$ cat config.mk
export PLATFORM = asap7
export DESIGN_NAME = scan_sequencer_flat
export DESIGN_NICKNAME = d
export VERILOG_FILES = /design/src/rtl/scan_sequencer_if.sv /design/src/rtl/scan_sequencer.sv /design/src/flat_wrapper.sv
export SDC_FILE = /design/constraint.sdc
export NUM_CORES = 1
export LEC_CHECK = 0
export BUFFER_PORTS_ARGS = -buffer_cell BUFx4_ASAP7_75t_R
export CORE_UTILIZATION = 34
export CORNER = TC
export CTS_CLUSTER_SIZE = 28
export DETAILED_ROUTE_END_ITERATION = 10
export PLACE_DENSITY = 0.55
export SLEW_MARGIN = 0
export SYNTH_ARGS = -nofsm -noshare
export SYNTH_HDL_FRONTEND = slang
export SYNTH_SLANG_ARGS = --single-unit
$ cat constraint.sdc
# times in ps, capacitances in fF
create_clock -name clk -period 450 [get_ports clk]
set_input_delay 90 -clock clk [delete_from_list [all_inputs] [get_ports clk]]
set_output_delay 90 -clock clk [all_outputs]
set_load 1 [all_outputs]
$ cat src/rtl/scan_sequencer_if.sv
// rtl/scan_sequencer_if.sv - control/select bundle between scan_sequencer and its user
interface scan_sequencer_if #(
    parameter int N = 8,
    parameter int M = $clog2(N)
);
    logic         en;
    logic [N-1:0] mask;
    logic [M-1:0] sel;
    logic         active;
    logic         frame;

    modport master (output en, output mask, input sel, input active, input frame);
    modport slave  (input en, input mask, output sel, output active, output frame);
endinterface

$ cat src/rtl/scan_sequencer.sv
// rtl/scan_sequencer.sv - steps a line select through enabled lines with dwell/blank timing
module scan_sequencer #(
    parameter int N     = 8,
    parameter int M     = $clog2(N),
    parameter int DWELL = 1000,
    parameter int BLANK = 2
) (
    input  logic            clk,
    input  logic            rst,
    scan_sequencer_if.slave bus
);
    localparam int MAXC = (DWELL > BLANK) ? DWELL : BLANK;
    localparam int CW   = $clog2(MAXC + 1);
    localparam logic [CW-1:0] DWELL_LD = CW'(DWELL - 1);
    localparam logic [CW-1:0] BLANK_LD = CW'((BLANK > 0) ? BLANK - 1 : 0);

    typedef enum logic [1:0] {IDLE, SHOW, GAP} state_t;

    state_t         state_q, state_d;
    logic [M-1:0]   sel_q, sel_d;
    logic           active_q, active_d;
    logic           frame_q, frame_d;
    logic [CW-1:0]  cnt_q, cnt_d;

    logic [M-1:0]   low_idx;
    logic [M-1:0]   above_idx;
    logic           any_above;
    logic           mask_any;

    // Descending scan: the last hit is the lowest qualifying bit.
    always_comb begin
        low_idx   = '0;
        above_idx = '0;
        any_above = 1'b0;
        for (int i = N - 1; i >= 0; i--) begin
            if (bus.mask[i]) begin
                low_idx = M'(i);
                if (M'(i) > sel_q) begin
                    above_idx = M'(i);
                    any_above = 1'b1;
                end
            end
        end
    end

    assign mask_any = |bus.mask;

    always_comb begin
        logic do_next;
        state_d  = state_q;
        sel_d    = sel_q;
        active_d = active_q;
        frame_d  = 1'b0;
        cnt_d    = cnt_q;
        do_next  = 1'b0;

        if (!bus.en) begin
            state_d  = IDLE;
            active_d = 1'b0;
            cnt_d    = '0;
        end else begin
            case (state_q)
                IDLE: begin
                    active_d = 1'b0;
                    if (mask_any) begin
                        sel_d    = low_idx;
                        active_d = 1'b1;
                        cnt_d    = DWELL_LD;
                        state_d  = SHOW;
                    end
                end
                SHOW: begin
                    if (cnt_q != '0) begin
                        cnt_d = cnt_q - CW'(1);
                    end else if (BLANK > 0) begin
                        active_d = 1'b0;
                        cnt_d    = BLANK_LD;
                        state_d  = GAP;
                    end else begin
                        do_next = 1'b1;
                    end
                end
                GAP: begin
                    if (cnt_q != '0) begin
                        cnt_d = cnt_q - CW'(1);
                    end else begin
                        do_next = 1'b1;
                    end
                end
                default: begin
                    state_d  = IDLE;
                    active_d = 1'b0;
                end
            endcase

            // A wrap to the lowest line (even the same line) marks a new frame.
            if (do_next) begin
                if (!mask_any) begin
                    state_d  = IDLE;
                    active_d = 1'b0;
                    cnt_d    = '0;
                end else begin
                    sel_d    = any_above ? above_idx : low_idx;
                    frame_d  = ~any_above;
                    active_d = 1'b1;
                    cnt_d    = DWELL_LD;
                    state_d  = SHOW;
                end
            end
        end
    end

    always_ff @(posedge clk or posedge rst) begin
        if (rst) begin
            state_q  <= IDLE;
            sel_q    <= '0;
            active_q <= 1'b0;
            frame_q  <= 1'b0;
            cnt_q    <= '0;
        end else begin
            state_q  <= state_d;
            sel_q    <= sel_d;
            active_q <= active_d;
            frame_q  <= frame_d;
            cnt_q    <= cnt_d;
        end
    end

    assign bus.sel    = sel_q;
    assign bus.active = active_q;
    assign bus.frame  = frame_q;
endmodule
$ cat src/flat_wrapper.sv
// flat-port wrapper written by rule: the top's interface ports become plain ports
module scan_sequencer_flat 
#(
    parameter int N     = 8,
    parameter int M     = $clog2(N),
    parameter int DWELL = 1000,
    parameter int BLANK = 2
)
  (clk, rst, bus_en, bus_mask, bus_sel, bus_active, bus_frame);
  scan_sequencer_if #(.N(N), .M(M)) bus_i ();
  input  logic clk;
  input  logic rst;
  input wire logic [$bits(bus_i.en)-1:0] bus_en;
  input wire logic [$bits(bus_i.mask)-1:0] bus_mask;
  output wire logic [$bits(bus_i.sel)-1:0] bus_sel;
  output wire logic [$bits(bus_i.active)-1:0] bus_active;
  output wire logic [$bits(bus_i.frame)-1:0] bus_frame;
  assign bus_i.en = bus_en;
  assign bus_i.mask = bus_mask;
  assign bus_sel = bus_i.sel;
  assign bus_active = bus_i.active;
  assign bus_frame = bus_i.frame;
  scan_sequencer #(.N(N), .M(M), .DWELL(DWELL), .BLANK(BLANK)) u_core (.clk(clk), .rst(rst), .bus(bus_i));
endmodule
After elaboration in Yosys (flattened, before gate mapping)
Cells that the tools add are included.
- multiplexer cells: 65
- reduce and logical (&&, ||, !) cells: 6
- order comparisons: 7
- add/subtract/negate cells: 1
- equal/unequal tests: 7
- bitwise logic cells: 1
- operator list (kind ; number):
    $mux 3 ; 27
    $mux 10 ; 6
    $pmux 10 s3 ; 1
    $mux 1 ; 25
    $gt 3x3->1 const A ; 4
    $reduce_bool 10->1 ; 1
    $sub 10x1->10 const B ; 1
    $mux 2 ; 4
    $ne 4x2->1 const B ; 2
    $reduce_or 8->1 ; 1
    $gt 2x3->1 const A ; 2
    $pmux 2 s3 ; 1
    $reduce_and 3->1 ; 2
    $ne 5x1->1 const B ; 1
    $ne 4x4->1 const B ; 1
    $gt 1x3->1 const A ; 1
    $ne 3x2->1 const B ; 1
    $pmux 1 s3 ; 1
    $eq 2x1->1 const B ; 1
    $eq 2x2->1 const B ; 1
    $logic_not 2->1 ; 1
    $reduce_and 2->1 ; 1
    $not 1->1 ; 1
- logic and storage cells: 92
- output and inout port bits: 5
- input port bits: 11
- bits in registers: 17

Longest topological paths before layout
Gate-level depths: netlist of run 1.
- depth in word-level cells: 19
- depth in mapped cells: 8
- mapped depth without buffers: 5

Worst setup path before layout of run 1
OpenSTA, ideal clock, no wires.
- kind: in2reg
- start point: input port bus_mask[7]
- end point: register u_core.cnt_q[4]
- library setup time: 26.9 ps
- buffers on the path: 3
- slack: 132.4 ps
- required time: 423.1 ps
- data arrival time: 290.7 ps
- stages on the path: 8
- cells stage by stage: BUFx6f -> OR4x1 -> OR4x1 -> AO21x1 -> BUFx6f -> BUFx12f -> OA21x2 -> OAI22x1
- cells in the longest elaborated chain, start to end: 3
- ends and longest elaborated chain (element ; RTL line ; text):
    from (decl) ; flat_wrapper.sv:14 ; input wire logic [$bits(bus_i.mask)-1:0] bus_mask;
    $reduce_or 8->1 ; scan_sequencer.sv:46 ; assign mask_any = |bus.mask;
    $ne 4x2->1 (no line) ; - ;
    $reduce_and 3->1 (no line) ; - ;
    to (signal assigned) ; scan_sequencer.sv:125 ; cnt_q <= cnt_d;
    to (decl) ; scan_sequencer.sv:23 ; logic [CW-1:0] cnt_q, cnt_d;
Every way passes these cells.
A chain may end at the register's enable or synchronous reset.

Worst setup path in the final report of run 1
- start point: register u_core.sel_q[2] (netlist: u_core.bus.sel[2])
- end point: output port bus_sel[2]
- RTL lines (element ; RTL line ; text):
    from (decl) ; scan_sequencer.sv:20 ; logic [M-1:0] sel_q, sel_d;
    from (signal assigned) ; scan_sequencer.sv:122 ; sel_q <= sel_d;
    to (decl) ; flat_wrapper.sv:15 ; output wire logic [$bits(bus_i.sel)-1:0] bus_sel;
No word-level cell between the ends.

==> flow_summary.json, run 1 <==
{
  "outcome": "finished clean",
  "die_w_um": 9.75,
  "seq_area_um2": 6.44,
  "syn_area_um2": 20.4,
  "viasPerCell": 6.61,
  "dr.pass1.iters": 2,
  "avgSynthCellArea_um2": 0.134,
  "cts_num_sinks": 17,
  "path_buf_inv": 2,
  "crit_path_start_kind": "flop",
  "clockRootBuffer": "BUFx2",
  "cts_buffer_depth": 2,
  "insertion_delay_ps": 45,
  "finish.utilization_pct": 40.9,
  "cts_inserted_buffers": 3,
  "hp-class": "reg2reg",
  "avgRoutedWirePerCell_um": 1.68,
  "path_delay_family": "flip-flops",
  "min_period_over_period_pct": 69.8,
  "setup.worst_path.class": "reg2out",
  "core_area_um2": 58.4,
  "drive_gt1_share_pct": 29.4,
  "vias": 1561,
  "num_antenna_cells": 0,
  "leakagePower_uw": 0.0154,
  "grt_overflow": 0,
  "clk_pin_slew_ps": 32,
  "yosysTopAreaCell": "DFFASRHQNx1",
  "synth.top_cell.area_share_pct": 31.5,
  "dp_hpwl_um": 305,
  "max_cap_viol_count": 0,
  "fp.dieH_um": 9.75,
  "setup_violations": 0,
  "clock_skew_ps": 3.57,
  "multi_input_area_um2": 12.3,
  "cts_tree": "built",
  "grt.total_usage_pct": 5.14,
  "synth.distinct_cells": 32,
  "power.density_nw_per_um2": 9700,
  "areaGrowthSynthToFinish_pct": 16.8,
  "synth-seq-cells": 17,
  "syn-instance-count": 152,
  "dieArea_um2": 95.1,
  "cp_slowest_cell": "DFFASRHQNx1",
  "fillCellCount": 321,
  "layout.nets": 192,
  "worst_pin_slew_ps": 147,
  "placed_area_um2": 23.5,
  "gp_congestion": 0.504,
  "hold_buffers": 0,
  "numPortBuffers": 15,
  "cts_setup_buffers": 0,
  "row_count": 28,
  "design_area_um2": 23.9,
  "drt_iter0_markers": 28,
  "rsz0062_at_grt": "false",
  "peakVddDrop_mv": 1.59,
  "path_max_fanout": 11,
  "cp.required_ps": 360,
  "htree_levels": 1,
  "post_cts_resized": 0,
  "worstPathArrival_ps": 224,
  "grt_max_degree": 18,
  "finalHoldViolCount": 0,
  "slowest_delay_ps": 98,
  "post-route-drc-count": 0,
  "ys_seq_area_share_pct": 31.5,
  "final_cell_mix": "DFFASRHQNx1, TIEHIx1, INVx1",
  "initial_core_util_pct": 35.0,
  "ios": 16,
  "endpoint_kind": "primary output",
  "grt_pass1_vias": 1431,
  "ant_nets": 0,
  "fmax_mhz": 3180,
  "path_cells": "INVx1 -> BUFx4",
  "grt_pass1_wl_um": 654,
  "drv_slew": 0,
  "relSlewSlack_pct": 54.0,
  "finalSetupTns_ps": 0,
  "period_needed_ps": 314,
  "routed_wl_um": 397,
  "yosys_warnings": 1,
  "synth_area_leaders": "DFFASRHQNx1, AOI21x1, AO21x1"
}
cell type report:
class / count / area share (%)
clock buffers: 4 / 1.77
inverters: 16 / 2.93
multi-input cells: 110 / 51.6
flip-flops and latches: 17 / 27.0
well taps: 56 / 6.84
tie cells: 17 / 3.11
repair buffers: 16 / 6.78
path summary, 6_finish.rpt:
path                       slack, ps                           from                       endpoint  depth (start not counted)
min in group asynchronous         82                            rst  u_core.bus.active$_DFFE_PP0P_                          2
hold reg to reg                   55  u_core.bus.active$_DFFE_PP0P_  u_core.bus.active$_DFFE_PP0P_                          1
setup reg to reg                 145    u_core.cnt_q[0]$_DFFE_PP0P_  u_core.bus.sel[1]$_DFFE_PP0P_                          5
max in group asynchronous        340                            rst    u_core.cnt_q[7]$_DFFE_PP0P_                          2
setup / recovery                 136  u_core.bus.sel[2]$_DFFE_PP0P_                     bus_sel[2]                          2
hold / removal                    55  u_core.bus.active$_DFFE_PP0P_  u_core.bus.active$_DFFE_PP0P_                          1
cell families after synthesis:
kind of cell | share of synthesized area, %
AND/OR/NAND/NOR | 25.4
AO/OA/AOI/OAI | 34.1
flip-flops | 31.5
XOR/XNOR | 0.785
other | 0.214
buffers and inverters | 7.99
power breakdown:
part	total (µW)	switching [µW]	leakage (µW)	internal, µW
Sequential	89.6	27.6	0.00284	62.0
Combinational	111	53.9	0.0120	57.1
Clock	31.0	14.8	0.000512	16.2
cell usage after synthesis:
| library cell | count |
|---|---|
| INVx1 | 16 |
| OA21x2 | 4 |
| AND5x2 | 2 |
| OR3x1 | 7 |
| AO33x2 | 1 |
| OA211x2 | 4 |
| AND2x2 | 7 |
| OAI22x1 | 3 |
| AOI22x1 | 1 |
| OR4x1 | 4 |
| AO221x1 | 1 |
| AND3x1 | 7 |
| AOI21x1 | 12 |
| AO211x2 | 2 |
| TIEHIx1 | 1 |
| AO22x1 | 2 |
| AOI221x1 | 2 |
| AO21x1 | 13 |
| OAI21x1 | 4 |
| AO31x2 | 2 |
| NOR2x1 | 7 |
| OA22x2 | 1 |
| DFFASRHQNx1 | 17 |
| OR2x2 | 9 |
| BUFx3 | 1 |
| XNOR2x2 | 1 |
| NAND2x1 | 4 |
| AND4x1 | 6 |
| BUFx2 | 4 |
| AO32x1 | 4 |
| BUFx12f | 1 |
| BUFx6f | 2 |
state kept, by name, summed over array words and instances (netlist names):
name	cells
u_core.bus.sel	3
u_core.cnt_q	10
u_core.bus.frame	1
u_core.bus.active	1
u_core.state_q	2
metal layers:
layer,track usage [%],wire [µm],share of wire [%],vias up
M1,-,-,-,597
M2,12.0,165,42,876
M3,10.0,193,49,75
M4,1.52,24,6.0,13
M5,1.41,14,3.5,0
M6,0,0,0,0
M7,0,0,0,-
per-stage QoR:
step	total power, µW	instances	hold WS (ps)	worst slack [ps]
6_report	232	236	55.0	136
5_1_grt	240	236	57.5	127
4_1_cts	232	236	55.9	135
3_5_place_dp	201	232	57.5	92.2
3_3_place_gp	201	232	57.0	94.2
2_1_floorplan	185	168	54.9	132
worst reg2reg max path, stage by stage (launching register included):
cell and delay [ps]:
DFFASRHQNx1 90, AND5x2 59, AND5x2 60, AO32x1 33, AO33x2 31, AO21x1 20
No activity file was read; power rests on OpenSTA's default activity.
==> run 2: changes to the inputs <==
--- a/config.mk
+++ b/config.mk
@@ -5,12 +5,13 @@
 export SDC_FILE = /design/constraint.sdc
 export NUM_CORES = 1
 export LEC_CHECK = 0
+export ABC_AREA = 1
 export BUFFER_PORTS_ARGS = -buffer_cell BUFx4_ASAP7_75t_R
 export CORE_UTILIZATION = 34
 export CORNER = TC
 export CTS_CLUSTER_SIZE = 28
 export DETAILED_ROUTE_END_ITERATION = 10
-export PLACE_DENSITY = 0.55
+export PLACE_DENSITY = 0.56
 export SLEW_MARGIN = 0
 export SYNTH_ARGS = -nofsm -noshare
 export SYNTH_HDL_FRONTEND = slang
==> constraint.sdc (replaced) <==
# times in ps, capacitances in fF
create_clock -name clk -period 258 [get_ports clk]
set_input_delay 51.6 -clock clk [delete_from_list [all_inputs] [get_ports clk]]
set_output_delay 51.6 -clock clk [all_outputs]
set_load 1 [all_outputs]
==> run 2 against run 1 <==
- the run now ends with setup timing unresolved
- register-to-register slack got worse by 150 ps
- via count grew 12%
- critical path depth increased by 7
- sequential power rose by 65%
- non-clock buffer count up 53
- worst setup slack got worse by 140 ps
- clock skew is 0.51 ps higher
- count of clock-buffer cells in the layout unchanged
- area after synthesis increased by 9.4%
- largest power group unchanged
- flip-flop and latch count stayed put
- design area up 32%
- sequential share of layout area decreased by 6.5 points
==> flow_summary.json, run 2 <==
{
  "layout.nets": 284,
  "hold_buffers": 0,
  "min_period_over_period_pct": 100,
  "grt_pass1_wl_um": 708,
  "period_needed_ps": 258,
  "grt_pass1_vias": 1614,
  "synthSimpleGateAreaFrac_pct": 34.9,
  "syn-instance-count": 187,
  "yosysTopAreaCell": "DFFASRHQNx1",
  "synth-adder-area-share_pct": 0,
  "ios": 16,
  "routed_wl_um": 412,
  "syn_area_um2": 22.4,
  "vias": 1743,
  "rsz0062_at_grt": "true",
  "regMostFlops": "u_core.cnt_q",
  "synth.top_cell.area_share_pct": 28.8,
  "synth.distinct_cells": 29,
  "power.density_nw_per_um2": 18500,
  "drt_iter0_markers": 16,
  "r2r_cells": 9,
  "synth_area_leaders": "DFFASRHQNx1, NAND2x1, OAI21x1",
  "worst_pin_slew_ps": 153,
  "row_count": 29,
  "final_common_cell": "BUFx3",
  "synth-seq-cells": 17,
  "peakVddDrop_mv": 4.08,
  "grt_overflow": 0,
  "design_area_um2": 31.4,
  "cts_num_sinks": 17,
  "path_max_fanout": 5,
  "finalHoldViolCount": 0,
  "core_area_um2": 63.0,
  "leakagePower_uw": 0.0258,
  "drv_slew": 0,
  "synth-async-reset-ratio_pct": 100,
  "drive_gt1_share_pct": 39.0,
  "worstPathArrival_ps": 287,
  "placed_cells": 315,
  "areaGrowthSynthToFinish_pct": 40.4,
  "dieArea_um2": 102,
  "avgSynthCellArea_um2": 0.120,
  "yosys_warnings": 1,
  "gp_congestion": 0.570,
  "worst_hold_slack_ps": 44.6,
  "htree_levels": 1,
  "cp.required_ps": 287,
  "initial_core_util_pct": 35.5,
  "insertion_delay_ps": 46,
  "num_antenna_cells": 0,
  "final_cell_mix": "BUFx3, INVx1, NAND2x1",
  "largest_reg_flops": 10,
  "post-route-drc-count": 0,
  "outcome": "finished, violations left",
  "fmax_mhz": 3870,
  "grt.total_usage_pct": 5.44,
  "timing.rr.end": "u_core.bus.sel[1]$_DFFE_PP0P_",
  "clock_skew_ps": 4.08,
  "synthMostInstantiatedCell": "INVx1",
  "grt_max_degree": 18,
  "instances_no_fill": 330,
  "cts_inserted_buffers": 3,
  "finalSetupTns_ps": -0.418,
  "setup.worst_path.class": "reg2reg",
  "synth_comb_area_leader": "simple AND/OR/NAND/NOR gates",
  "max_cap_viol_count": 0,
  "synth_common_cells": "INVx1, NAND2x1, NOR2x1",
  "r2r_slack_ps": -0.4,
  "ant_nets": 0,
  "setup_slack_ps": -0.418,
  "fillCellCount": 351,
  "placed_area_um2": 29.7,
  "ys_seq_area_share_pct": 28.8,
  "endpoint_kind": "flop",
  "clk_pin_slew_ps": 33,
  "dr.pass1.iters": 2,
  "violations": "setup timing",
  "synthXorXnorAreaFrac_pct": 3.59,
  "cts_buffer_depth": 2,
  "crit_path_start_kind": "flop",
  "r2r-start": "u_core.bus.sel[2]$_DFFE_PP0P_",
  "hp-class": "in2async",
  "relSlewSlack_pct": 52.1,
  "synth_compound_gate_area_share_pct": 23.1,
  "fp.dieH_um": 10.1,
  "viasPerCell": 5.28,
  "ys.flop_type": "DFFASRHQNx1",
  "clockRootBuffer": "BUFx2",
  "setup_violations": 1,
  "dp_hpwl_um": 351,
  "cts_tree": "built",
  "numPortBuffers": 15,
  "die_w_um": 10.1,
  "avgRoutedWirePerCell_um": 1.25
}
-- run 2: worst max path at each step --
stage,start,slack (ps),cells past startpoint,endpoint
global route,u_core.cnt_q[1]$_DFFE_PP0P_,-11,9,u_core.bus.active$_DFFE_PP0P_
CTS,u_core.cnt_q[1]$_DFFE_PP0P_,-4,9,u_core.bus.active$_DFFE_PP0P_
floorplan,u_core.cnt_q[0]$_DFFE_PP0P_,-25,9,u_core.cnt_q[9]$_DFFE_PP0P_
finish,u_core.bus.sel[2]$_DFFE_PP0P_,-0.4,9,u_core.bus.sel[1]$_DFFE_PP0P_
global placement,bus_mask[7],-7,11,u_core.cnt_q[7]$_DFFE_PP0P_
detailed placement,bus_mask[7],-11,11,u_core.cnt_q[7]$_DFFE_PP0P_
-- run 2: metal layers --
metal | wire length (µm) | global-route usage (%)
M2 | 188 | 13.8
M3 | 185 | 9.99
M4 | 28 | 1.54
M5 | 9 | 1.18
M6 | 0 | 0
M7 | 0 | 0
-- run 2: cell families after synthesis --
kind of cell           Yosys count
flip-flops                      17
other                            1
XOR/XNOR                         5
AND/OR/NAND/NOR                 78
buffers and inverters           42
AO/OA/AOI/OAI                   44
-- run 2: worst max-delay path, cell delays in order, from the launching register on --
cell and delay, ps:
DFFASRHQNx1 71, BUFx3 32, BUFx6f 20, OAI21x1 15, OAI22x1 20, NOR2x1 22, NAND2x1 18, OAI21x1 17
AOI21x1 12, OAI21x1 12
-- run 2: layout make-up --
cell class,count,area [µm²],share of cell area [%]
clock buffers,4,0.423,1.35
inverters,38,1.74,5.52
multi-input cells,127,13.9,44.3
flip-flops and latches,17,6.44,20.5
well taps,58,1.69,5.39
tie cells,17,0.744,2.37
repair buffers,69,6.46,20.6
-- run 2: power by group --
| group | total (µW) | internal (µW) | switching (µW) |
|---|---|---|---|
| Sequential | 148 | 116 | 32.5 |
| Clock | 54.5 | 28.2 | 26.3 |
| Combinational | 379 | 186 | 192 |
| Total | 581 | 330 | 251 |
-- run 2: repair_timing --
| item | 4_1_cts | 5_1_grt |
|---|---|---|
| gates resized for setup | 2 | 6 |
| setup buffers | 6 | 5 |
| setup endpoints to repair | 12 | 16 |
| pin swaps | 9 | 12 |
-- run 2: stage by stage --
| step | setup slack [ps] | util, % | power [µW] |
|---|---|---|---|
| final | -0.418 | 49.8 | 581 |
| after global routing | -11.3 | 49.8 | 606 |
| after CTS | -4.29 | 48.8 | 574 |
| after detailed placement | -11.0 | 47.2 | 510 |
| after global placement | -7.49 | 47.2 | 511 |
| after floorplan | -24.7 | - | 408 |
==> run 3: changes to the inputs <==
--- a/config.mk
+++ b/config.mk
@@ -5,13 +5,13 @@
 export SDC_FILE = /design/constraint.sdc
 export NUM_CORES = 1
 export LEC_CHECK = 0
-export ABC_AREA = 1
+export ABC_AREA = 0
 export BUFFER_PORTS_ARGS = -buffer_cell BUFx4_ASAP7_75t_R
 export CORE_UTILIZATION = 34
 export CORNER = TC
 export CTS_CLUSTER_SIZE = 28
 export DETAILED_ROUTE_END_ITERATION = 10
-export PLACE_DENSITY = 0.56
+export PLACE_DENSITY = 0.57
 export SLEW_MARGIN = 0
 export SYNTH_ARGS = -nofsm -noshare
 export SYNTH_HDL_FRONTEND = slang
==> constraint.sdc (replaced) <==
# times in ps, capacitances in fF
create_clock -name clk -period 258 [get_ports clk]
set_input_delay 25.8 -clock clk [delete_from_list [all_inputs] [get_ports clk]]
set_output_delay 25.8 -clock clk [all_outputs]
set_load 1 [all_outputs]
==> run 3 against run 2 <==
- the flow now finishes without violations
- clock skew barely moved
- sequential share of layout area is 3.6 points higher
- sequential power down 11%
- clock power fell by 25%
- via count down 3.5%
- core utilization decreased by 4.1 points
- maximum frequency rose by 1.3%
- global-route usage up 0.30 points
- critical endpoint unchanged
- largest power group unchanged
- highest routed layer unchanged
==> flow_summary.json, run 3 (synthesized netlist as in run 1, its figures left out) <==
{
  "vias": 1682,
  "post-route-drc-count": 0,
  "clk_pin_slew_ps": 30,
  "cts_tree": "built",
  "max_cap_viol_count": 0,
  "r2r_cells": 5,
  "endpoint_kind": "flop",
  "setup_slack_ps": 2.87,
  "dr.pass1.iters": 3,
  "cts_num_sinks": 17,
  "relSlewSlack_pct": 51.7,
  "drv_slew": 0,
  "pre_cts_slack_ps": -11.4,
  "instances_no_fill": 268,
  "initial_core_util_pct": 35.0,
  "timing.rr.end": "u_core.bus.sel[1]$_DFFE_PP0P_",
  "drt_iter0_markers": 32,
  "finalSetupTns_ps": 0,
  "fillCellCount": 314,
  "fmax_mhz": 3920,
  "finalHoldViolCount": 0,
  "ant_nets": 0,
  "routed_wl_um": 443,
  "dp_hpwl_um": 349,
  "placed_cells": 259,
  "grt_max_degree": 18,
  "crit_path_start_kind": "flop",
  "period_needed_ps": 255,
  "hp-class": "in2reg",
  "areaGrowthSynthToFinish_pct": 30.7,
  "fp.dieH_um": 9.75,
  "outcome": "finished clean",
  "peakVddDrop_mv": 3.06,
  "grt_overflow": 0,
  "rsz0062_at_grt": "true",
  "cts_inserted_buffers": 3,
  "m3_length_um": 234,
  "power.density_nw_per_um2": 16900,
  "grt_pass1_wl_um": 733,
  "r2r_slack_ps": 3,
  "die_w_um": 9.75,
  "final_common_cell": "BUFx3",
  "r2r-start": "u_core.cnt_q[2]$_DFFE_PP0P_",
  "worstPathArrival_ps": 285,
  "final_cell_mix": "BUFx3, DFFASRHQNx1, TIEHIx1",
  "htree_levels": 1,
  "worst_pin_slew_ps": 154,
  "cp.required_ps": 288,
  "core_area_um2": 58.4,
  "layout.nets": 224,
  "worstHoldStart": "bus_en",
  "gp_congestion": 0.588,
  "numPortBuffers": 15,
  "dr.max_layer_used": "M5",
  "largest_reg_flops": 10,
  "num_antenna_cells": 0,
  "min_path_cells": 3,
  "drive_gt1_share_pct": 40.1,
  "grt_pass1_vias": 1620,
  "finish.utilization_pct": 45.8,
  "ios": 16,
  "grt.total_usage_pct": 5.75,
  "dieArea_um2": 95.1,
  "multi_input_area_um2": 12.4,
  "setup.worst_path.class": "reg2reg",
  "setup_violations": 0,
  "clock_skew_ps": 4.08,
  "leakagePower_uw": 0.0199,
  "hold_buffers": 0,
  "insertion_delay_ps": 45,
  "regMostFlops": "u_core.cnt_q",
  "viasPerCell": 6.28,
  "m4WireLength_um": 26,
  "row_count": 28,
  "avgRoutedWirePerCell_um": 1.65,
  "path_max_fanout": 8,
  "seq_area_um2": 6.44,
  "worst_hold_slack_ps": 19.1,
  "cts_buffer_depth": 2,
  "wl_m2_um": 171,
  "min_period_over_period_pct": 98.9,
  "clockRootBuffer": "BUFx2",
  "hold_path_end": "u_core.bus.sel[2]$_DFFE_PP0P_"
}
[run 3: power breakdown]
part	leakage (µW)	switching [µW]	total [µW]	internal, µW
logic	0.0168	132	279	148
clock network	0.000273	24.9	40.7	15.8
registers	0.00284	23.7	132	108
[run 3: timing repair]
item,4_1_cts,5_1_grt
resized for setup,0,1
setup endpoints to repair,10,8
cloned,0,0
pin swaps,3,6
endpoints found under the hold margin,0,0
setup buffers,2,3
[run 3: how the worst max path moves through the flow]
stage / startpoint / endpoint / slack (ps) / cells past startpoint
final: u_core.cnt_q[2]$_DFFE_PP0P_ / u_core.bus.sel[1]$_DFFE_PP0P_ / 3 / 5
after global placement: u_core.cnt_q[3]$_DFFE_PP0P_ / u_core.cnt_q[2]$_DFFE_PP0P_ / -7 / 6
after detailed placement: u_core.cnt_q[3]$_DFFE_PP0P_ / u_core.cnt_q[2]$_DFFE_PP0P_ / -11 / 6
after CTS: u_core.cnt_q[4]$_DFFE_PP0P_ / u_core.cnt_q[8]$_DFFE_PP0P_ / 2 / 6
after global routing: u_core.cnt_q[2]$_DFFE_PP0P_ / u_core.bus.sel[1]$_DFFE_PP0P_ / -2 / 5
after floorplan: u_core.cnt_q[0]$_DFFE_PP0P_ / u_core.bus.sel[0]$_DFFE_PP0P_ / -15 / 6
[run 3: critical path: stages (launching register included)]
cell	delay (ps)
DFFASRHQNx1	68
AND5x2	47
AND5x2	45
AO32x1	30
AO33x2	30
AO21x1	19
[run 3: cell type report]
cell class	instances	area share [%]
Multi-Input combinational cell	110	46.3
Clock buffer	4	1.09
Inverter	16	2.62
Tie cell	17	2.78
Sequential cell	17	24.1
Tap cell	56	6.11
Timing Repair Buffer	48	17.0
[run 3: metal layers]
layer  track usage [%]  up-vias
M6                   0        0
M2                12.8      930
M5                1.36        0
M1                   -      661
M3                12.0       74
M4                1.56       17
M7                   0        -
[run 3: stage by stage]
step / power, µW / cell area [µm²]
floorplan: 325 / 21.2
global placement: 403 / 25.9
detailed placement: 406 / 25.9
CTS: 449 / 26.4
global route: 469 / 26.7
finish: 452 / 26.7
